===== config.mk =====
export PLATFORM = asap7
export DESIGN_NAME = hub_scan_ctrl
export DESIGN_NICKNAME = d
export VERILOG_FILES = /design/src/rtl/led_mat_pkg.sv /design/src/rtl/hub_bcm_timer.sv /design/src/rtl/hub_scan_ctrl.sv
export SDC_FILE = /design/constraint.sdc
export NUM_CORES = 1
export LEC_CHECK = 0
export BUFFER_PORTS_ARGS = -buffer_cell BUFx2_ASAP7_75t_R
export CELL_PAD_IN_SITES_DETAIL_PLACEMENT = 1
export CELL_PAD_IN_SITES_GLOBAL_PLACEMENT = 1
export CORE_ASPECT_RATIO = 1.75
export CORE_MARGIN = 2.5
export CORE_UTILIZATION = 47
export CORNER = TC
export DETAILED_ROUTE_END_ITERATION = 7
export HOLD_SLACK_MARGIN = 6.0
export PLACE_DENSITY = 0.92
export REMOVE_ABC_BUFFERS = 1
export SLEW_MARGIN = 40
export SYNTH_ARGS = -nofsm -noshare
export SYNTH_HDL_FRONTEND = slang
export SYNTH_SLANG_ARGS = --single-unit

===== constraint.sdc =====
# times in ps, capacitances in fF
create_clock -name MCLK_IN -period 440 [get_ports MCLK_IN]
set_clock_uncertainty 10 [all_clocks]
set_input_delay 110 -clock MCLK_IN [delete_from_list [all_inputs] [get_ports MCLK_IN]]
set_output_delay 110 -clock MCLK_IN [all_outputs]
set_load 1 [all_outputs]

===== src/rtl/led_mat_pkg.sv =====
// Shared types and sizing helpers for the LED_MAT3 HUB scan path.
// Default-configuration widths are kept here; modules derive their own from parameters.
package led_mat_pkg;

  typedef enum logic [1:0] {
    ST_IDLE,
    ST_SHIFT,
    ST_BLANK,
    ST_DISPLAY
  } scan_state_e;

  localparam logic LATCH_ICN2038 = 1'b1;
  localparam logic LATCH_MBI5124 = 1'b0;

  // Index width for n items, never below one bit.
  function automatic int unsigned bits_for(input int unsigned n);
    return (n <= 1) ? 1 : $clog2(n);
  endfunction

  // Wide enough to hold BASE_TICKS << (planes-1) without wrapping.
  function automatic int unsigned disp_cnt_bits(input int unsigned base_ticks,
                                                input int unsigned planes);
    return $clog2(base_ticks) + planes;
  endfunction

  localparam int unsigned ROW_BITS      = bits_for(30);
  localparam int unsigned PLANE_BITS    = bits_for(8);
  localparam int unsigned DISP_CNT_BITS = disp_cnt_bits(16, 8);

endpackage


===== src/rtl/hub_bcm_timer.sv =====
// Binary-code-modulation display timer: loaded with (BASE_TICKS << plane) - 1,
// counts down to zero; done is high on the final display cycle.
module hub_bcm_timer
  import led_mat_pkg::*;
#(
  parameter int unsigned PLANES     = 8,
  parameter int unsigned BASE_TICKS = 16,
  localparam int unsigned PLANE_W   = bits_for(PLANES),
  localparam int unsigned DISP_W    = disp_cnt_bits(BASE_TICKS, PLANES)
) (
  input  logic               clk,
  input  logic               rst,
  input  logic               load,
  input  logic [PLANE_W-1:0] plane,
  output logic               done
);

  logic [DISP_W-1:0] cnt;
  logic [DISP_W-1:0] base_v;

  assign base_v = DISP_W'(BASE_TICKS);

  always_ff @(posedge clk) begin
    if (rst) begin
      cnt <= '0;
    end else if (load) begin
      cnt <= (base_v << plane) - DISP_W'(1);
    end else if (cnt != '0) begin
      cnt <= cnt - DISP_W'(1);
    end
  end

  assign done = (cnt == '0);

endmodule


===== src/rtl/hub_scan_ctrl.sv =====
// HUB scan sequencer: per row, per bit plane: shift a row, blank, latch,
// update row address, then display for BASE_TICKS << plane cycles.
module hub_scan_ctrl
  import led_mat_pkg::*;
#(
  parameter int unsigned COLS         = 120,
  parameter int unsigned ROWS         = 30,
  parameter int unsigned PLANES       = 8,
  parameter int unsigned BASE_TICKS   = 16,
  parameter int unsigned BLANK_CYCLES = 4,
  localparam int unsigned ROW_W       = bits_for(ROWS),
  localparam int unsigned COL_W       = bits_for(COLS),
  localparam int unsigned PLANE_W     = bits_for(PLANES),
  localparam int unsigned SH_W        = COL_W + 1,
  localparam int unsigned BLK_W       = bits_for(BLANK_CYCLES)
) (
  input  logic               MCLK_IN,
  input  logic               RESET,
  input  logic               ENABLE,
  input  logic               LATCH_POS,
  output logic               RD_EN,
  output logic [ROW_W-1:0]   RD_ROW,
  output logic [COL_W-1:0]   RD_COL,
  output logic [PLANE_W-1:0] RD_PLANE,
  output logic               HUB_CLK,
  output logic               HUB_LATCH,
  output logic               HUB_OE,
  output logic [4:0]         HUB_ADDR,
  output logic               FRAME_DONE,
  output logic               BUSY
);

  localparam logic [SH_W-1:0]    SH_LAST    = SH_W'(2 * COLS - 1);
  localparam logic [SH_W-1:0]    SH_LATCH   = SH_W'(2 * COLS - 2);
  localparam logic [BLK_W-1:0]   BLK_LAST   = BLK_W'(BLANK_CYCLES - 1);
  localparam logic [ROW_W-1:0]   ROW_LAST   = ROW_W'(ROWS - 1);
  localparam logic [PLANE_W-1:0] PLANE_LAST = PLANE_W'(PLANES - 1);

  scan_state_e        state, state_n;
  logic [SH_W-1:0]    sh_cnt, sh_cnt_n;
  logic [BLK_W-1:0]   blk_cnt, blk_cnt_n;
  logic [ROW_W-1:0]   row, row_n;
  logic [PLANE_W-1:0] plane, plane_n;
  logic               lpos, lpos_n;
  logic               tmr_load, tmr_done;
  logic               frame_done_n, first_blank, latch_n;

  hub_bcm_timer #(
    .PLANES     (PLANES),
    .BASE_TICKS (BASE_TICKS)
  ) u_timer (
    .clk   (MCLK_IN),
    .rst   (RESET),
    .load  (tmr_load),
    .plane (plane),
    .done  (tmr_done)
  );

  always_comb begin
    state_n      = state;
    sh_cnt_n     = sh_cnt;
    blk_cnt_n    = blk_cnt;
    row_n        = row;
    plane_n      = plane;
    lpos_n       = lpos;
    tmr_load     = 1'b0;
    frame_done_n = 1'b0;
    unique case (state)
      ST_IDLE: begin
        if (ENABLE) begin
          lpos_n   = LATCH_POS;
          row_n    = '0;
          plane_n  = '0;
          sh_cnt_n = '0;
          state_n  = ST_SHIFT;
        end
      end
      ST_SHIFT: begin
        if (sh_cnt == SH_LAST) begin
          blk_cnt_n = '0;
          state_n   = ST_BLANK;
        end else begin
          sh_cnt_n = sh_cnt + SH_W'(1);
        end
      end
      ST_BLANK: begin
        if (blk_cnt == BLK_LAST) begin
          tmr_load = 1'b1;
          state_n  = ST_DISPLAY;
        end else begin
          blk_cnt_n = blk_cnt + BLK_W'(1);
        end
      end
      ST_DISPLAY: begin
        if (tmr_done) begin
          sh_cnt_n = '0;
          state_n  = ST_SHIFT;
          if (plane != PLANE_LAST) begin
            plane_n = plane + PLANE_W'(1);
          end else begin
            plane_n = '0;
            if (row != ROW_LAST) begin
              row_n = row + ROW_W'(1);
            end else begin
              // Frame boundary: the only point where ENABLE and LATCH_POS take effect.
              row_n        = '0;
              frame_done_n = 1'b1;
              if (ENABLE) lpos_n = LATCH_POS;
              else        state_n = ST_IDLE;
            end
          end
        end
      end
      default: state_n = ST_IDLE;
    endcase

    first_blank = (state == ST_SHIFT) && (state_n == ST_BLANK);
    latch_n     = ((state_n == ST_SHIFT) && (lpos_n == LATCH_ICN2038) && (sh_cnt_n >= SH_LATCH))
               || (first_blank && (lpos_n == LATCH_MBI5124));
  end

  // RD_EN is a one-cycle read strobe for column RD_COL; the line buffer returns
  // data one cycle later, i.e. during the HUB_CLK=1 half of that column pair.
  always_ff @(posedge MCLK_IN) begin
    if (RESET) begin
      state      <= ST_IDLE;
      sh_cnt     <= '0;
      blk_cnt    <= '0;
      row        <= '0;
      plane      <= '0;
      lpos       <= 1'b0;
      RD_EN      <= 1'b0;
      RD_ROW     <= '0;
      RD_COL     <= '0;
      RD_PLANE   <= '0;
      HUB_CLK    <= 1'b0;
      HUB_LATCH  <= 1'b0;
      HUB_OE     <= 1'b1;
      HUB_ADDR   <= '0;
      FRAME_DONE <= 1'b0;
      BUSY       <= 1'b0;
    end else begin
      state      <= state_n;
      sh_cnt     <= sh_cnt_n;
      blk_cnt    <= blk_cnt_n;
      row        <= row_n;
      plane      <= plane_n;
      lpos       <= lpos_n;
      RD_EN      <= (state_n == ST_SHIFT) && !sh_cnt_n[0];
      RD_COL     <= (state_n == ST_SHIFT) ? sh_cnt_n[SH_W-1:1] : '0;
      RD_ROW     <= row_n;
      RD_PLANE   <= plane_n;
      HUB_CLK    <= (state_n == ST_SHIFT) && sh_cnt_n[0];
      HUB_LATCH  <= latch_n;
      HUB_OE     <= (state_n != ST_DISPLAY);
      if (first_blank) HUB_ADDR <= 5'(row_n);
      FRAME_DONE <= frame_done_n;
      BUSY       <= (state_n != ST_IDLE);
    end
  end

endmodule


## Word-level counts from Yosys, hierarchy flattened

Index checks and enable logic that the tools add are counted.

| storage, ports and cells | value |
|---|---|
| output and inout bits | 26 |
| bits of input ports | 4 |
| logic and storage cells | 94 |
| register bits | 51 |

| operators by class | value |
|---|---|
| reductions and logical operators | 19 |
| shift-type cells | 1 |
| equality and inequality tests | 14 |
| mux-type cells | 34 |
| magnitude comparators | 1 |
| add/sub/neg operators | 6 |
| bitwise gates (word level) | 4 |

Operators with widths:

| kind | number |
|---|---|
| $mux 12 | 2 |
| $mux 8 | 3 |
| $pmux 8 s3 | 1 |
| $sub 12x1->12 const B | 2 |
| $mux 5 | 4 |
| $logic_not 12->1 | 1 |
| $mux 2 | 6 |
| $reduce_bool 12->1 | 1 |
| $shl 5x3->12 const A | 1 |
| $mux 1 | 10 |
| $ne 2x2->1 const B | 5 |
| $pmux 5 s2 | 1 |
| $mux 3 | 3 |
| $add 8x1->8 const B | 1 |
| $eq 2x2->1 const B | 4 |
| $eq 8x8->1 const B | 1 |
| $ge 8x8->1 const B | 1 |
| $pmux 2 s4 | 1 |
| $reduce_bool 2->1 | 4 |
| $logic_and 1x1->1 | 6 |
| $pmux 3 s2 | 1 |
| $reduce_and 3->1 | 2 |
| $add 5x1->5 const B | 1 |
| $ne 5x5->1 const B | 1 |
| 12 further kinds | 16 |

## Depth between registers and ports, before layout

Gate-level depths: netlist (run 1).

| depth | value |
|---|---|
| depth after elaboration | 9 |
| mapped depth | 8 |
| depth with buffers taken out | 6 |

## Modules after synthesis

Synthesis (run 1) repeated with hierarchy kept, for this count alone.

| second synthesis, totals | value |
|---|---|
| cell total of the unflattened synthesis | 317 |
| area total of the unflattened synthesis | 40.430 um2 |

By module, submodules not included:

| module | seq. area each (um2) | cells each | area each (um2) | instances |
|---|---|---|---|---|
| hub_scan_ctrl | 11.372 | 236 | 29.306 | 1 |
| hub_bcm_timer | 3.499 | 81 | 11.125 | 1 |

## Worst setup path before layout (run 1)

Ideal clock, no wire load.

| timing path | value |
|---|---|
| kind | reg2reg |
| start | register sh_cnt[1] |
| end | register HUB_LATCH |
| buffers on the path | 0 |
| path slack | 82.5 ps |
| library setup time | 6.8 ps |
| data arrival time | 340.8 ps |
| cell stages (with the launch flop) | 7 |
| required time | 423.2 ps |
| cells stage by stage | DFFHQNx1 > OR4x2 > OR5x2 > AO221x1 > OA211x2 > AND2x4 > AO33x2 |

| on the way | value |
|---|---|
| cells in the longest elaborated chain, start to end | 7 |
| elaborated cells on any way between the ends | 16 |
| those cells by class | add/sub: 1; order compare: 1; eq/ne: 3; mux: 6; reduce/logical: 5 |

Ends and longest elaborated chain:

| item | line | RTL |
|---|---|---|
| from (decl) | hub_scan_ctrl.sv:40 | `logic [SH_W-1:0] sh_cnt, sh_cnt_n;` |
| from (signal assigned) | hub_scan_ctrl.sv:144 | `sh_cnt <= sh_cnt_n;` |
| branches (longest 6 deep; another with $add 8x1->8) | - |  |
| $logic_or 1x1->1 * | hub_scan_ctrl.sv:119 | `\|\| (first_blank && (lpos_n == LATCH_MBI5124));` |
| to (signal assigned) | hub_scan_ctrl.sv:154 | `HUB_LATCH <= latch_n;` |
| to (decl) | hub_scan_ctrl.sv:26 | `output logic HUB_LATCH,` |

Every way passes the cells marked *.
A chain may end at the register's enable or synchronous reset.

## Final worst setup path (run 1)

Same ends and word-level chain as after synthesis.

==> results of run 1 <==
-- Yosys cell counts --
cell | count | area, sq um
OA211x2 | 4 | 0.467
OA22x2 | 1 | 0.146
AO211x2 | 1 | 0.233
DFFHQNx1 | 51 | 14.9
OA31x2 | 3 | 0.656
OR5x1 | 5 | 0.583
OR4x1 | 7 | 0.714
AO21x1 | 14 | 1.22
NAND2x1 | 11 | 0.962
NOR3x1 | 3 | 0.481
AO22x1 | 1 | 0.131
AND5x1 | 2 | 0.233
BUFx2 | 13 | 0.948
AO33x2 | 1 | 0.146
AOI22x1 | 2 | 0.292
AOI21x1 | 6 | 0.700
BUFx4f | 1 | 0.117
AO31x2 | 2 | 0.467
OR4x2 | 1 | 0.117
OAI21x1 | 5 | 0.583
AND2x4 | 1 | 0.146
AND2x2 | 26 | 2.27
OA21x2 | 23 | 2.35
INVx1 | 44 | 1.92
OR3x1 | 13 | 1.14
OA221x2 | 1 | 0.233
NAND3x1 | 2 | 0.321
OR2x2 | 8 | 0.700
AO221x1 | 2 | 0.292
AND3x1 | 7 | 0.612
XNOR2x2 | 6 | 0.962
NOR2x1 | 23 | 2.01
OR5x2 | 1 | 0.131
AOI211x1 | 8 | 1.40
XOR2x2 | 1 | 0.160
OAI22x1 | 1 | 0.146
AND4x1 | 7 | 0.714
-- power groups by stage --
stage                     combinational [mW]  sequential (mW)  clock, mW
after floorplan                        0.102            0.171          0
after global placement                 0.114            0.171          0
after detailed placement               0.116            0.172          0
after CTS                              0.117            0.166     0.0795
after global routing                   0.121            0.167     0.0828
final                                  0.117            0.166     0.0787
-- final cells by class --
cell class	count	area [sq um]
repair buffers	35	2.64
clock inverters	1	0.0729
fillers	590	36.8
inverters	44	1.92
flip-flops and latches	51	14.9
well taps	88	2.57
clock buffers	7	0.831
multi-input cells	199	21.7
-- routing by layer --
layer,track usage,part of all wire
M2,0.0769,0.31
M5,0.0131,0.025
M4,0.0176,0.057
M6,0,0
M7,0,0
M3,0.122,0.60
-- worst paths after layout --
kind              cells after the start  slack [ps]                  endpoint                      from
hold reg to reg                       2          58  HUB_ADDR[3]$_SDFFE_PP0P_  HUB_ADDR[3]$_SDFFE_PP0P_
setup / recovery                      6          57      HUB_LATCH$_SDFF_PP0_      sh_cnt[1]$_SDFF_PP0_
hold / removal                        2          58  HUB_ADDR[3]$_SDFFE_PP0P_  HUB_ADDR[3]$_SDFFE_PP0P_
setup reg to reg                      6          57      HUB_LATCH$_SDFF_PP0_      sh_cnt[1]$_SDFF_PP0_
-- sequential cells by signal (all words and copies together) (netlist names), 2 cells and up --
| register | flops |
|---|---|
| sh_cnt | 8 |
| u_timer.cnt | 12 |
| RD_COL | 7 |
| blk_cnt | 2 |
| plane | 3 |
| HUB_ADDR | 5 |
| state | 2 |
| row | 5 |
-- cells by family after synthesis --
group	share of synthesized area
AO/OA/AOI/OAI	0.239
XOR/XNOR	0.0284
buffers and inverters	0.0755
flip-flops	0.376
AND/OR/NAND/NOR	0.281
-- worst min-delay path, cell delays in order, from the launching register on --
cell and delay [ps]:
DFFHQNx1 54, AND2x2 22, AOI211x1 9
-- through the flow --
stage | worst slack [ps] | std cells
floorplan | 78.3 | 294
global placement | 69.2 | 417
detailed placement | 64.5 | 417
CTS | 58.5 | 425
global route | 50.1 | 425
finish | 56.5 | 425
==> metrics.txt, run 1 <==
CTS tree=built; CTS Buffer Depth=2; clock latency on the worst-skew pair=60 ps; DRC violations left=0; initial core utilization=0.486; Design Power=0.362 mW; Pwr Density=8110 nW/um^2; Iter 0 DRT Violations=27; GR Util All Layers=0.0486; Setup crit end kind=flip-flop; post-route M2 wirelength=252 microns; I/O Pins=30; Min-Delay Path Class=reg2reg; gr ovfl total=0; # setup viols final=0; Mapped Cells=308; Slew headroom=0.629; WS Path Type=reg2reg; highest clock rate=2610 MHz; most common cell after layout, fill and taps aside=DFFHQNx1; sequential power share=0.459; synthesized area=39.6 sq um; Max FO, Critical Path=7; Period minus WS final=383 ps; Max-Cap Viols=0; DR WL M4=46 microns; most frequent cells in the layout=DFFHQNx1 (51), INVx1 (44), BUFx2 (29); hold_ws=57.9 ps; Pre-antenna DRT Iters=3; largest net degree at the start of global routing=21; placed cell area=43.7 sq um; Mapped Avg Cell Area=0.129 sq um; share of cells above drive strength 1=0.365; Internal=0.256 mW; Die Ht=17.1 microns; Critical Path Start Type=flip-flop; CP max stage delay=77 ps; arrival time worst endpoint=429 ps; vias after detailed routing=2693; LEAKAGE=39.5 nW; port buffer count=29; Nets=340; Final Instance Area=44.6 sq um; cts repair resizes=0; Fin. Hold Viols=0; CP Data Required Time=485 ps; drt wl/cell=1.91 microns; Worst Tran Pin Value=119 ps; RSZ-0062 raised after global routing=false; FF+latch count, synth=51; VDD IR-drop max=1.71 mV; via density per instance=6.34; clock-pin transition on the worst setup and hold timing paths=28 ps; clk sinks=51; Switching Fraction=0.294; Yosys Warn Count=1; P_sw=0.106 mW; setup TNS=0 ps; Placeable Area=81.5 sq um; post-route ant nets=0; CP delay by family, top=simple AND/OR/NAND/NOR gates; status=completed; Antenna diodes=0; Clk pwr share=0.218; vias in the first global route=2717; synth-to-layout area growth=12.7%; hold_buf cts=0; max-slew violations=0; crit path max-delay cell type=DFFHQNx1; TritonCTS Buffers=5; Cell variety after synth=37; worst path bufs/invs=0; Rows=44; WL M3=490 microns; die footprint=205 sq um; post-route clock period utilization=0.872; final WL=810 microns; sequence of cells on the critical path=OR4x2, OR5x2, OA22x2, OA211x2, AND2x4, AO33x2; first-pass GRT wire length=1.30 mm; die width=11.9 microns; CTS root buffer=BUFx4; # H-tree levels=2; DP Wirelength=660 microns; Post-CTS Repair Setup Buffers=0; final core occ=0.548; sequential-to-total area share from yosys stat=0.376; routability congestion estimate=0.520; Combinational Power Share=0.324
Power figures use the tool's default switching activity.
==> inputs of run 2 (changes only) <==
--- a/config.mk
+++ b/config.mk
@@ -6,10 +6,10 @@
 export NUM_CORES = 1
 export LEC_CHECK = 0
 export BUFFER_PORTS_ARGS = -buffer_cell BUFx2_ASAP7_75t_R
-export CELL_PAD_IN_SITES_DETAIL_PLACEMENT = 1
+export CELL_PAD_IN_SITES_DETAIL_PLACEMENT = 0
 export CELL_PAD_IN_SITES_GLOBAL_PLACEMENT = 1
 export CORE_ASPECT_RATIO = 1.75
-export CORE_MARGIN = 2.5
+export CORE_MARGIN = 1
 export CORE_UTILIZATION = 47
 export CORNER = TC
 export DETAILED_ROUTE_END_ITERATION = 7
==> run 2 against run 1 <==
  * Sequential share of layout area about the same
  * Sequential cell count unchanged
  * Combinational power hardly changed
  * Register-to-register slack hardly changed
  * Global-route usage up 2.4 points
  * Critical path type unchanged
  * Largest power group unchanged
==> metrics.txt, run 2 (synthesis gave the netlist of run 1 again) <==
Placeable Area=81.5 sq um; I/O Pins=30; Slew headroom=0.624; final WL=698 microns; P_sw=0.105 mW; post-route ant nets=0; arrival time worst endpoint=430 ps; GR Util All Layers=0.0727; reg2reg path depth=6; Switching Fraction=0.294; highest clock rate=2610 MHz; CTS tree=built; RSZ-0062 raised after global routing=false; LEAKAGE=39.5 nW; Clk pwr share=0.217; clk sinks=51; CP Data Required Time=486 ps; R2R setup slack=56 ps; Rows=44; drt wl/cell=1.64 microns; vias after detailed routing=2682; cts repair resizes=0; clock latency on the worst-skew pair=60 ps; first-pass GRT wire length=1.17 mm; Period minus WS final=384 ps; hold_ws=57.5 ps; Top reg by flops=u_timer.cnt; CTS Buffer Depth=2; Fin. Hold Viols=0; CTS root buffer=BUFx4; synth-to-layout area growth=12.7%; post-route M2 wirelength=223 microns; max-slew violations=0; sequential power share=0.462; top sig layer=M5; TritonCTS Buffers=5; DR WL M4=41 microns; most frequent cells in the layout=DFFHQNx1 (51), INVx1 (44), BUFx2 (29); vias in the first global route=2554; # setup viols final=0; Post-CTS Repair Setup Buffers=0; DP Wirelength=546 microns; Max-Cap Viols=0; largest net degree at the start of global routing=21; Max FO, Critical Path=7; end of the worst register-to-register path=HUB_LATCH$_SDFF_PP0_; routability congestion estimate=0.519; Setup crit end kind=flip-flop; Worst Tran Pin Value=120 ps; post-route clock period utilization=0.872; Combinational Power Share=0.321; share of cells above drive strength 1=0.365; Antenna diodes=0; setup TNS=0 ps; initial core utilization=0.486; Critical Path Start Type=flip-flop; WS Path Type=reg2reg; Iter 0 DRT Violations=44; clock-pin transition on the worst setup and hold timing paths=28 ps; Pre-antenna DRT Iters=3; Min-Delay Path Class=reg2reg; max FFs per register=12; gr ovfl total=0; Internal=0.253 mW; hold_buf cts=0; Nets=340; FILL cells=461; Pwr Density=8030 nW/um^2; VDD IR-drop max=1.67 mV; Die Ht=14.1 microns; via density per instance=6.31; Critical Path End=HUB_LATCH$_SDFF_PP0_; critical path startpoint=sh_cnt[1]$_SDFF_PP0_; most common cell after layout, fill and taps aside=DFFHQNx1; port buffer count=29; die footprint=126 sq um; R2R Path Start=sh_cnt[1]$_SDFF_PP0_; status=completed; die width=8.94 microns; WL M3=410 microns; Regs by FF count=u_timer.cnt: 12 flops, sh_cnt: 8 flops, RD_COL: 7 flops; DRC violations left=0; # H-tree levels=2
-- run 2: power by group through the flow --
stage	clock network [mW]	logic (mW)	registers [mW]
global route	0.0830	0.119	0.166
floorplan	0	0.102	0.171
finish	0.0778	0.115	0.166
CTS	0.0792	0.115	0.166
detailed placement	0	0.114	0.172
global placement	0	0.113	0.171
-- run 2: worst min-delay path by stage --
stage                                            start                            to  depth (start not counted)
after floorplan           u_timer.cnt[11]$_SDFFE_PP0P_  u_timer.cnt[11]$_SDFFE_PP0P_                          2
after detailed placement      HUB_ADDR[3]$_SDFFE_PP0P_      HUB_ADDR[3]$_SDFFE_PP0P_                          2
after CTS                     HUB_ADDR[3]$_SDFFE_PP0P_      HUB_ADDR[3]$_SDFFE_PP0P_                          2
final                         HUB_ADDR[3]$_SDFFE_PP0P_      HUB_ADDR[3]$_SDFFE_PP0P_                          2
after global routing          HUB_ADDR[4]$_SDFFE_PP0P_      HUB_ADDR[4]$_SDFFE_PP0P_                          2
after global placement        HUB_ADDR[4]$_SDFFE_PP0P_      HUB_ADDR[4]$_SDFFE_PP0P_                          2
-- run 2: per-stage QoR --
step	std cells	worst slack, ps	instance area [sq um]	power, mW	utilization
global route	425	49.4	44.6	0.368	0.548
finish	425	56.5	44.6	0.358	0.548
global placement	417	70.1	43.7	0.285	0.537
CTS	425	58.5	44.6	0.360	0.548
detailed placement	417	64.1	43.7	0.286	0.537
floorplan	294	78.3	38.5	0.274	-
-- run 2: cell type report --
type	count	area, sq um	area share
clock buffers	6	0.714	0.0160
repair buffers	35	2.64	0.0592
inverters	44	1.92	0.0431
flip-flops and latches	51	14.9	0.333
clock inverters	2	0.175	0.00392
multi-input cells	199	21.7	0.487
well taps	88	2.57	0.0575
-- run 2: worst max-delay path: stages, from the launching register on --
cell and delay (ps):
DFFHQNx1 76, OR4x2 63, OR5x2 72, AO221x1 46, OA211x2 46, AND2x4 27
AO33x2 38
-- run 2: routing by layer --
metal | up-vias | global-route usage
M1 | 1107 | -
M2 | 1450 | 0.129
M3 | 100 | 0.175
M4 | 25 | 0.0176
M5 | 0 | 0.0262
M6 | 0 | 0
M7 | - | 0
==> inputs of run 3 (changes only) <==
--- a/config.mk
+++ b/config.mk
@@ -5,6 +5,7 @@
 export SDC_FILE = /design/constraint.sdc
 export NUM_CORES = 1
 export LEC_CHECK = 0
+export ABC_AREA = 1
 export BUFFER_PORTS_ARGS = -buffer_cell BUFx2_ASAP7_75t_R
 export CELL_PAD_IN_SITES_DETAIL_PLACEMENT = 0
 export CELL_PAD_IN_SITES_GLOBAL_PLACEMENT = 1
==> run 3 against run 2 <==
  * Sequential share of layout area fell by 1.9 points
  * Combinational power increased by 54%
  * Global-route usage is 0.53 points lower
  * Critical endpoint is now u_timer.cnt[10]$_SDFFE_PP0P_
  * Largest cell class unchanged
==> metrics.txt, run 3 <==
CTS root buffer=BUFx4; Max FO, Critical Path=16; port buffer count=29; CTS tree=built; Slew headroom=0.655; vias in the first global route=2744; Top reg by flops=u_timer.cnt; Combinational Power Share=0.415; VDD IR-drop max=2.27 mV; post-route M2 wirelength=234 microns; ys flop type=DFFHQNx1; die footprint=134 sq um; complex-gate fraction of the synthesized area=0.203; Pwr Density=9030 nW/um^2; Switching Fraction=0.391; Fin. Hold Viols=0; clock-pin transition on the worst setup and hold timing paths=27 ps; Cell variety after synth=37; most common cell after layout, fill and taps aside=INVx1; worst setup margin=93.5 ps; die width=9.20 microns; highest clock rate=2890 MHz; final WL=696 microns; Mapped Cells=346; TritonCTS Buffers=5; Yosys Warn Count=1; sequential power share=0.426; first-pass GRT wire length=1.18 mm; clock latency on the worst-skew pair=59 ps; Antenna diodes=0; Setup crit end kind=flip-flop; setup TNS=0 ps; via density per instance=5.78; DP Wirelength=575 microns; FF+latch count, synth=51; WL M3=410 microns; Period minus WS final=346 ps; Pre-antenna DRT Iters=2; GR Util All Layers=0.0674; synthesized area=42.6 sq um; LEAKAGE=40.7 nW; Max-Cap Viols=0; initial core utilization=0.481; Mapped Avg Cell Area=0.123 sq um; post-route clock period utilization=0.787; Internal=0.261 mW; cts repair resizes=0; Critical Path Start Type=flip-flop; critical path startpoint=state[1]$_SDFF_PP0_; max-slew violations=0; adder-cell share of the synthesized area=0; I/O Pins=30; CTS Buffer Depth=2; XOR/XNOR share of the synthesized area=0.0226; Design Power=0.428 mW; WS Path Type=reg2reg; CP Data Required Time=475 ps; R2R Path Start=state[1]$_SDFF_PP0_; DRC violations left=0; post-route ant nets=0; gr ovfl total=0; Die Ht=14.6 microns; clk sinks=51; most frequent cell after synthesis=INVx1; Placeable Area=88.5 sq um; Clk pwr share=0.160; DR WL M4=24 microns; synth-to-layout area growth=11.3%; synth top area cells=DFFHQNx1 (35%), NOR2x1 (7.4%), AOI21x1 (6.0%); sequential-to-total area share from yosys stat=0.349; top-area cell type share of the netlist area=0.349; simple-gate area share of the yosys netlist=0.336; P_sw=0.167 mW; main combinational cell family by area after synthesis=simple AND/OR/NAND/NOR gates; DP Worst Slack=96.4 ps; vias after detailed routing=2706; FILL cells=501; Worst Min Path Start=HUB_ADDR[0]$_SDFFE_PP0P_; share of cells above drive strength 1=0.274; RSZ-0062 raised after global routing=false; most frequent cells in the layout=INVx1 (54), DFFHQNx1 (51), NOR2x1 (36); drt wl/cell=1.49 microns; Nets=379; Regs by FF count=u_timer.cnt: 12 flops, sh_cnt: 8 flops, RD_COL: 7 flops; hold_buf cts=0; routability congestion estimate=0.543; Yosys top cell by area=DFFHQNx1; FFs w/ async S/R, synth=0; most frequent cells after synthesis=INVx1 (54), DFFHQNx1 (51), NOR2x1 (36); status=completed; arrival time worst endpoint=382 ps; Rows=46; max FFs per register=12; Post-CTS Repair Setup Buffers=0; # H-tree levels=2; Worst Tran Pin Value=110 ps; # setup viols final=0; Iter 0 DRT Violations=36; Min-Delay Path Class=reg2reg; largest net degree at the start of global routing=20
## run 3: cell count changes in the layout (fill, tap and decap cells not counted), sizes merged, moves of 9 or more
| cell | previous run | this run |
|---|---|---|
| AND3 | 7 | 21 |
| OA21 | 23 | 7 |
| INV | 46 | 65 |
| NAND2 | 11 | 31 |
| AOI21 | 6 | 22 |
| OAI21 | 5 | 14 |
| NOR2 | 23 | 45 |
| AND2 | 27 | 16 |
| AO21 | 14 | 26 |
## run 3: cell families after synthesis
| logic type | after synthesis |
|---|---|
| AO/OA/AOI/OAI | 80 |
| XOR/XNOR | 6 |
| buffers and inverters | 71 |
| flip-flops | 51 |
| AND/OR/NAND/NOR | 138 |
## run 3: power by group through the flow
stage                     registers, mW  clock network (mW)  logic, mW
final                             0.182              0.0683      0.177
after global placement            0.189                   0      0.176
after detailed placement          0.189                   0      0.178
after floorplan                   0.186                   0      0.161
after CTS                         0.182              0.0695      0.178
after global routing              0.183              0.0732      0.187
## run 3: through the flow
step | util | hold WS, ps | cells | area, sq um
after floorplan | - | 54.3 | 338 | 41.8
after global placement | 0.527 | 55.9 | 460 | 46.7
after detailed placement | 0.527 | 57.0 | 460 | 46.7
after CTS | 0.535 | 56.4 | 468 | 47.4
after global routing | 0.535 | 58.7 | 468 | 47.4
final | 0.535 | 56.4 | 468 | 47.4
## run 3: cell type report
class | count | area (sq um) | area share
Multi-Input combinational cell | 224 | 23.9 | 0.505
Tap cell | 92 | 2.68 | 0.0566
Clock buffer | 6 | 0.583 | 0.0123
Sequential cell | 51 | 14.9 | 0.314
Clock inverter | 2 | 0.146 | 0.00308
Inverter | 63 | 2.97 | 0.0628
Timing Repair Buffer | 30 | 2.20 | 0.0465
## run 3: metal layers
metal	track usage	up-vias	part of all wire
M7	0	-	0
M6	0	0	0
M5	0.0262	0	0.039
M4	0.0156	27	0.034
M3	0.168	69	0.59
M2	0.112	1445	0.34
M1	-	1165	-
## run 3: critical path, stage by stage (launching register included)
cell,delay (ps)
DFFHQNx1,80
INVx3,21
NAND2x2,16
NOR2x2,43
AOI21x1,40
NAND3x2,40
NOR3x2,28
NAND3x2,23
NAND2x1,14
AOI21x1,13
## run 3: path summary, 6_finish.rpt
| check | to | slack [ps] | depth (start not counted) |
|---|---|---|---|
| worst max-delay path | u_timer.cnt[10]$_SDFFE_PP0P_ | 94 | 9 |
| worst min register to register | HUB_ADDR[0]$_SDFFE_PP0P_ | 56 | 2 |
| worst max register to register | u_timer.cnt[10]$_SDFFE_PP0P_ | 94 | 9 |
| worst min-delay path | HUB_ADDR[0]$_SDFFE_PP0P_ | 56 | 2 |
